**src/rtl/nibble_accum_pkg.sv**
```systemverilog
`default_nettype none
// +--------------------------------------------------------------------+
// | Package  : nibble_accum_pkg                                        |
// | Purpose  : Shared state encoding and nibble width for the          |
// |            nibble_sum_accum frame accumulator.                     |
// | Revision : 1.0  initial release                                    |
// +--------------------------------------------------------------------+
package nibble_accum_pkg;

  // Width of one upstream adder result.
  localparam int NIB_W = 4;

  // Width of the per-frame sample counter (holds up to 15).
  localparam int CNT_W = 4;

  // Frame accumulator controller states.
  typedef enum logic [1:0] {
    IDLE  = 2'd0,
    ACCUM = 2'd1,
    DONE  = 2'd2
  } acc_state_t;

endpackage : nibble_accum_pkg
`default_nettype wire

```
**src/rtl/nibble_sum_accum_sat_add.sv**
```systemverilog
`default_nettype none
// +--------------------------------------------------------------------+
// | Module   : sat_add                                                 |
// | Purpose  : Unsigned ACC_W-bit adder that clamps at 2^ACC_W-1 and   |
// |            reports when the clamp was applied.                     |
// | Revision : 1.0  initial release                                    |
// +--------------------------------------------------------------------+
module sat_add #(
  parameter int ACC_W = 8
) (
  input  logic [ACC_W-1:0] a,
  input  logic [ACC_W-1:0] b,
  output logic [ACC_W-1:0] sum,
  output logic             sat
);

  // One extra bit catches the carry out; a carry means the true sum
  // does not fit and the result must be pinned to all ones.
  logic [ACC_W:0] w_wide;

  assign w_wide = {1'b0, a} + {1'b0, b};
  assign sat    = w_wide[ACC_W];
  assign sum    = w_wide[ACC_W] ? {ACC_W{1'b1}} : w_wide[ACC_W-1:0];

endmodule : sat_add
`default_nettype wire

```
**src/rtl/nibble_sum_accum.sv**
```systemverilog
`default_nettype none
// +--------------------------------------------------------------------+
// | Module   : nibble_sum_accum                                        |
// | Purpose  : Accumulates a frame of 4-bit adder results into a       |
// |            saturating total, counts the samples, and presents the  |
// |            frame result with a valid/ready handshake.              |
// | Revision : 1.0  initial release                                    |
// +--------------------------------------------------------------------+
module nibble_sum_accum
  import nibble_accum_pkg::*;
#(
  parameter int ACC_W   = 8,
  parameter int MAX_CNT = 15
) (
  input  logic             clk,
  input  logic             rst_n,
  input  logic             ena,
  input  logic             in_valid,
  input  logic [NIB_W-1:0] in_sum,
  input  logic             in_last,
  output logic             in_ready,
  output logic [ACC_W-1:0] acc,
  output logic [CNT_W-1:0] count,
  output logic             ovf,
  output logic             out_valid,
  input  logic             out_ready
);

  // State codes taken from the shared enum so the encoding lives in one place.
  localparam logic [1:0] c_S_IDLE  = IDLE;
  localparam logic [1:0] c_S_ACCUM = ACCUM;
  localparam logic [1:0] c_S_DONE  = DONE;

  localparam logic [CNT_W-1:0] c_MAX_CNT = CNT_W'(MAX_CNT);
  localparam logic [CNT_W-1:0] c_CNT_ONE = CNT_W'(1);

  logic [1:0]       r_state;
  logic [ACC_W-1:0] r_acc;
  logic [CNT_W-1:0] r_count;
  logic             r_ovf;
  logic             r_out_valid;

  logic [ACC_W-1:0] w_sample;
  logic [ACC_W-1:0] w_sum;
  logic             w_sat;
  logic [CNT_W-1:0] w_cnt_inc;
  logic             w_xfer;
  logic             w_out_hs;
  logic             w_first_closes;
  logic             w_accum_closes;

  // Upstream sample widened to accumulator width.
  assign w_sample = {{(ACC_W - NIB_W){1'b0}}, in_sum};

  // Saturating running total for samples after the first.
  sat_add #(
    .ACC_W (ACC_W)
  ) u_sat_add (
    .a   (r_acc),
    .b   (w_sample),
    .sum (w_sum),
    .sat (w_sat)
  );

  // Handshake qualifiers; ena gates both sides so nothing moves while frozen.
  assign in_ready  = ena && (r_state != c_S_DONE);
  assign w_xfer    = in_valid && in_ready;
  assign w_out_hs  = ena && out_ready && (r_state == c_S_DONE);
  assign w_cnt_inc = r_count + c_CNT_ONE;

  // Frame close conditions: explicit last marker or the sample cap.
  assign w_first_closes = in_last || (c_MAX_CNT == c_CNT_ONE);
  assign w_accum_closes = in_last || (w_cnt_inc == c_MAX_CNT);

  // Frame state machine and result registers.
  always_ff @(posedge clk or negedge rst_n) begin
    if (!rst_n) begin
      r_state     <= c_S_IDLE;
      r_acc       <= '0;
      r_count     <= '0;
      r_ovf       <= 1'b0;
      r_out_valid <= 1'b0;
    end else begin
      case (r_state)
        c_S_IDLE: begin
          if (w_xfer) begin
            r_acc   <= w_sample;
            r_count <= c_CNT_ONE;
            r_ovf   <= 1'b0;
            if (w_first_closes) begin
              r_state     <= c_S_DONE;
              r_out_valid <= 1'b1;
            end else begin
              r_state <= c_S_ACCUM;
            end
          end
        end
        c_S_ACCUM: begin
          if (w_xfer) begin
            r_acc   <= w_sum;
            r_count <= w_cnt_inc;
            r_ovf   <= r_ovf | w_sat;
            if (w_accum_closes) begin
              r_state     <= c_S_DONE;
              r_out_valid <= 1'b1;
            end
          end
        end
        c_S_DONE: begin
          if (w_out_hs) begin
            r_state     <= c_S_IDLE;
            r_acc       <= '0;
            r_count     <= '0;
            r_ovf       <= 1'b0;
            r_out_valid <= 1'b0;
          end
        end
        default: begin
          r_state     <= c_S_IDLE;
          r_out_valid <= 1'b0;
        end
      endcase
    end
  end

  assign acc       = r_acc;
  assign count     = r_count;
  assign ovf       = r_ovf;
  assign out_valid = r_out_valid;

endmodule : nibble_sum_accum
`default_nettype wire

```
**config.mk**
```make
export PLATFORM = ihp-sg13g2
export DESIGN_NAME = nibble_sum_accum
export DESIGN_NICKNAME = d
export VERILOG_FILES = /design/src/rtl/nibble_accum_pkg.sv /design/src/rtl/nibble_sum_accum_sat_add.sv /design/src/rtl/nibble_sum_accum.sv
export SDC_FILE = /design/constraint.sdc
export NUM_CORES = 1
export LEC_CHECK = 0
export BUFFER_PORTS_ARGS = -buffer_cell sg13g2_buf_4
export CAP_MARGIN = 25
export CORE_MARGIN = 24
export CORE_UTILIZATION = 49
export CTS_CLUSTER_DIAMETER = 30
export CTS_CLUSTER_SIZE = 4
export DETAILED_ROUTE_END_ITERATION = 7
export PLACE_DENSITY = 0.82
export SLEW_MARGIN = 25
export SYNTH_ARGS = -nofsm -noshare
export SYNTH_HDL_FRONTEND = slang
export SYNTH_SLANG_ARGS = --single-unit
export TNS_END_PERCENT = 5
```
**constraint.sdc**
```tcl
create_clock -name clk -period 0.9 [get_ports clk]
set_input_delay 0.135 -clock clk [delete_from_list [all_inputs] [get_ports clk]]
set_output_delay 0.135 -clock clk [all_outputs]
set_load 0.02 [all_outputs]
```
==> Word-level counts from Yosys, hierarchy flattened <==
Index checks and enable logic that the tools add are counted.
{ "totals": {"reg_bits": 16, "in_bits": 10, "output_inout_bits": 15, "word_cells": 51} }
{ "classes": {"add_sub_neg": 2, "n_eq_ne": 9, "mux": 24, "bitwise": 1, "reduce_logical": 10} }
{ "op_table": {"columns": ["cell", "count"], "rows": [
  ["two-way mux 8 bit", 4],
  ["case mux 8 bit (3 select lines)", 1],
  ["two-way mux 4 bit", 3],
  ["inequality test 2 bit (second input constant)", 6],
  ["case mux 4 bit (3 select lines)", 1],
  ["two-way mux 2 bit", 5],
  ["adder 8 x 4 -> 9 bit", 1],
  ["AND reduction 4 bit", 2],
  ["two-way mux 1 bit", 7],
  ["case mux 1 bit (3 select lines)", 2],
  ["case mux 2 bit (3 select lines)", 1],
  ["AND reduction 5 bit", 1],
  ["adder 4 x 1 -> 4 bit (second input constant)", 1],
  ["== test 4 bit (second input constant)", 1],
  ["logical AND 1 bit", 4],
  ["nonzero test 3 bit", 1],
  ["== test 2 x 1 -> 1 bit (second input constant)", 1],
  ["== test 2 bit (second input constant)", 1],
  ["zero test 2 bit", 1],
  ["logical OR 1 bit", 1],
  ["bitwise OR 1 bit", 1]
]} }

==> Depth between registers and ports, before layout <==
{ "depth": {"depth_word": 6, "ltp_mapped": 7, "ltp_nobuf": 5} }

==> Modules after synthesis <==
From an unflattened synthesis, not the netlist that was laid out.
{ "unflattened": {"hier_cells": 155, "area_unflattened_um2": 2200.8} }
{ "modules_own_cells": {"columns": ["mod", "instances", "cells_per_inst", "area_each_um2"], "rows": [
  ["nibble_sum_accum", 1, 88, 1531.4],
  ["sat_add", 1, 67, 669.4]
]} }

==> Worst setup path before layout <==
OpenSTA, ideal clock, no wires.
{ "synth_path": {"kind": "register -> register", "start": "register r_acc[1], in the netlist acc[1]", "end": "register r_acc[6], in the netlist acc[6]", "setup_ps": 125, "t_arrival_ps": 952, "required_time_ps": 775, "slack_ps": -177, "path_stages_with_launch": 6, "n_path_buf": 0, "cell_sequence": "dfrbpq_1 > a22oi_1 > or4_1 > a21oi_2 > and4_1 > a22oi_1"} }
{ "synth_via": {"elab_chain_len": 4} }
{ "synth_lines": {"columns": ["item", "line", "rtl"], "rows": [
  ["from (decl)", "nibble_sum_accum.sv:38", "logic [ACC_W-1:0] r_acc;"],
  ["from (signal assigned)", "nibble_sum_accum.sv:87", "r_acc <= w_sample;"],
  ["from (signal assigned)", "nibble_sum_accum.sv:100", "r_acc <= w_sum;"],
  ["adder 8 x 4 -> 9 bit", "nibble_sum_accum_sat_add.sv:21", "assign w_wide = {1'b0, a} + {1'b0, b};"],
  ["two-way mux 8 bit", "nibble_sum_accum_sat_add.sv:23", "assign sum = w_wide[ACC_W] ? {ACC_W{1'b1}} : w_wide[ACC_W-1:0];"],
  ["two-way mux 8 bit", "nibble_sum_accum.sv:99", "if (w_xfer) begin"],
  ["case mux 8 bit (3 select lines)", "nibble_sum_accum.sv:84", "case (r_state)"]
]} }
Every way passes these cells. The select of a mux whose other input is x is not followed.
A chain may end at the register's enable or synchronous reset.

==> Worst setup path after layout <==
{ "layout_path": {"start": "register r_acc[1], in the netlist acc[1]", "end": "register r_acc[7], in the netlist acc[7]"} }
Same word-level chain as after synthesis.

==> impl_metrics.json <==
{
  "outcome": "finished, violations left",
  "violations": "setup timing",
  "die_w_um": 110,
  "overflow": 0,
  "powerDensity_nw_per_um2": 993,
  "rsz0062_at_grt": "true",
  "first_global_vias": 1128,
  "num_rows": 15,
  "synth.top_cells.by_area": "dfrbpq_1 (41%), a21oi_1 (6.2%), nand2_1 (5.0%)",
  "yosysWarnings": 1,
  "critPathMaxFanout": 7,
  "yosys.area.top_type_share_pct": 41.4,
  "maxCapViolCount": 0,
  "max_freq_ghz": 0.976,
  "syn-instance-count": 127,
  "hold_slack_ns": 0.150,
  "p_leak_nw": 70.9,
  "root_buffer": "buf_2",
  "cts_hold_buf": 0,
  "synth-xor-area-share_pct": 6.90,
  "synth_comb_area_leader": "simple AND/OR/NAND/NOR gates",
  "synth.area.mux_share_pct": 0,
  "drt-wirelength-per-cell_um": 22.1,
  "endpoint_kind": "flop",
  "nFillCells": 163,
  "synthesis.nets": 137,
  "area_growth_pct": 41.2,
  "numClockSinks": 16,
  "tightest_slew_ns": 0.189,
  "min_period_over_period_pct": 114,
  "vias": 1212,
  "diodes": 0,
  "insertion_delay_ns": 0.19,
  "drt-metal2-wl_um": 2490,
  "tapCellCount": 0,
  "die_y_um": 110,
  "drv_fanout": 0,
  "grt_max_degree": 9,
  "ir_worst_vdd_mv": 8.27,
  "hold_viol_final": 0,
  "synth_area_per_cell_um2": 14.9,
  "tns_ns": -0.955,
  "dp.cells": 196,
  "path_clk_slew_ns": 0.06,
  "antenna_found_initial": 0,
  "synth-compound-area-share_pct": 19.2,
  "routed_wl_um": 4560,
  "ios": 25,
  "required_ns": 0.97,
  "port_buffers": 24,
  "yosysUniqueCellTypes": 28,
  "yosys.area_share.simple_pct": 27.3,
  "synth_top_area_cell": "dfrbpq_1",
  "dp_hpwl_um": 3770,
  "hold_class": "in2async",
  "dieArea_um2": 12100,
  "cts_made_buffers": 5,
  "path_class": "reg2reg",
  "total_power_mw": 2.65,
  "synth_common_cells": "dfrbpq_1 (16), a21oi_1 (13), nand2_1 (13)",
  "drc": 0,
  "synth-main-ff-cell": "dfrbpq_1",
  "slew_violations": 0,
  "layout_setup_ws_ns": -0.124,
  "antenna_left": 0,
  "finalWeightedCongestion": 0.529,
  "htreeDepth": 2,
  "drive_gt1_share_pct": 25.7,
  "cts_tree": "built",
  "drtIter0Drc": 149,
  "post-synth-top-count-cell": "dfrbpq_1",
  "finalSetupViolCount": 12,
  "cts_buffer_depth": 2,
  "fin_cells": 206,
  "fin_skew_ns": 0.00854,
  "fin_crit_ns": 1.02,
  "vias_per_cell": 5.88,
  "max_slew_margin_pct": 92.5,
  "utilization_pct": 76.1,
  "ys_ff_latch": 16,
  "metal3_length_um": 1860,
  "seq_area_frac_synth_pct": 41.4,
  "crit_arrival_ns": 1.09,
  "start_util_pct": 53.9,
  "grt_pass1_wl_um": 7200,
  "nNetsFinal": 215,
  "dr.pass1.iters": 4,
  "track_usage_pct": 5.34,
  "syn_area_um2": 1890,
  "core_um2": 3510,
  "wl_metal4_um": 205,
  "critPathLaunchType": "flop"
}
==> timing repair <==
| action | 4_1_cts | 5_1_grt |
|---|---|---|
| pin swaps | 2 | 6 |
| setup buffers | 2 | 0 |
| gates resized for setup | 3 | 6 |
| setup endpoints to repair | 15 | 15 |
| gates cloned | 0 | 0 |
==> cell type report <==
class	count	area [µm²]	area share, %
inverter	8	45.4	1.70
multi-input combinational	100	1030	38.4
sequential	16	795	29.7
timing repair buffer	74	740	27.7
clock buffer	8	67.1	2.51
==> cells by family after synthesis <==
logic type,after synthesis
flip-flops,16
AO/OA/AOI/OAI,35
buffers and inverters,11
XOR/XNOR,9
AND/OR/NAND/NOR,56
==> stage by stage <==
| stage | cell area (µm²) | worst slack, ns |
|---|---|---|
| final | 2670 | -0.124 |
| after global routing | 2670 | -0.218 |
| after CTS | 2640 | -0.117 |
| after detailed placement | 2550 | -0.112 |
| after global placement | 2550 | -0.0749 |
| after floorplan | 1900 | -0.0854 |
==> worst paths after layout <==
kind | endpoint | startpoint | slack [ns] | cells past startpoint
worst max-delay path | acc[7]$_DFFE_PN0P_ | acc[1]$_DFFE_PN0P_ | -0.12 | 6
worst min-delay path | acc[1]$_DFFE_PN0P_ | rst_n | 0.15 | 1
worst max register to register | acc[7]$_DFFE_PN0P_ | acc[1]$_DFFE_PN0P_ | -0.12 | 6
worst min register to register | ovf$_DFFE_PN0P_ | ovf$_DFFE_PN0P_ | 0.31 | 2
max in group asynchronous | acc[4]$_DFFE_PN0P_ | rst_n | 0.55 | 2
min in group clk | r_state[0]$_DFFE_PN0P_ | in_last | 0.18 | 4
==> critical path, stage by stage, from the launching register on <==
cell and delay (ns):
dfrbpq_2 0.22, a22oi_1 0.07, or4_1 0.18, a21oi_2 0.13, buf_1 0.10, nand4_1 0.11
a21oi_1 0.08
==> state kept, by name (all words and copies together), names as in the netlist <==
register	flops
acc	8
count	4
out_valid	1
ovf	1
r_state	2
==> placed cells by master (no fill, tap or decap), drive strengths merged <==
cell type / count
nand3b: 1
a21o: 3
inv: 8
a221oi: 3
xor2: 5
or2: 2
xnor2: 4
nand4: 4
nor2: 12
dfrbpq: 16
o21ai: 10
and4: 2
a21oi: 15
nand2: 13
or4: 1
and3: 3
a22oi: 4
or3: 1
nand2b: 4
and2: 3
buf: 82
nor3: 4
nand3: 6
==> where the power goes <==
group | internal (mW) | switching [mW]
registers | 1.20 | 0.0928
clock network | 0.147 | 0.169
logic | 0.495 | 0.548
total | 1.84 | 0.810
==> per-layer routing <==
| layer | vias up | track usage (%) | share of wire, % |
|---|---|---|---|
| Metal1 | 627 | - | - |
| Metal5 | - | 0 | 0 |
| Metal4 | 0 | 0.116 | 4.5 |
| Metal2 | 538 | 14.3 | 55 |
| Metal3 | 47 | 7.77 | 41 |
Power figures use the tool's default switching activity.
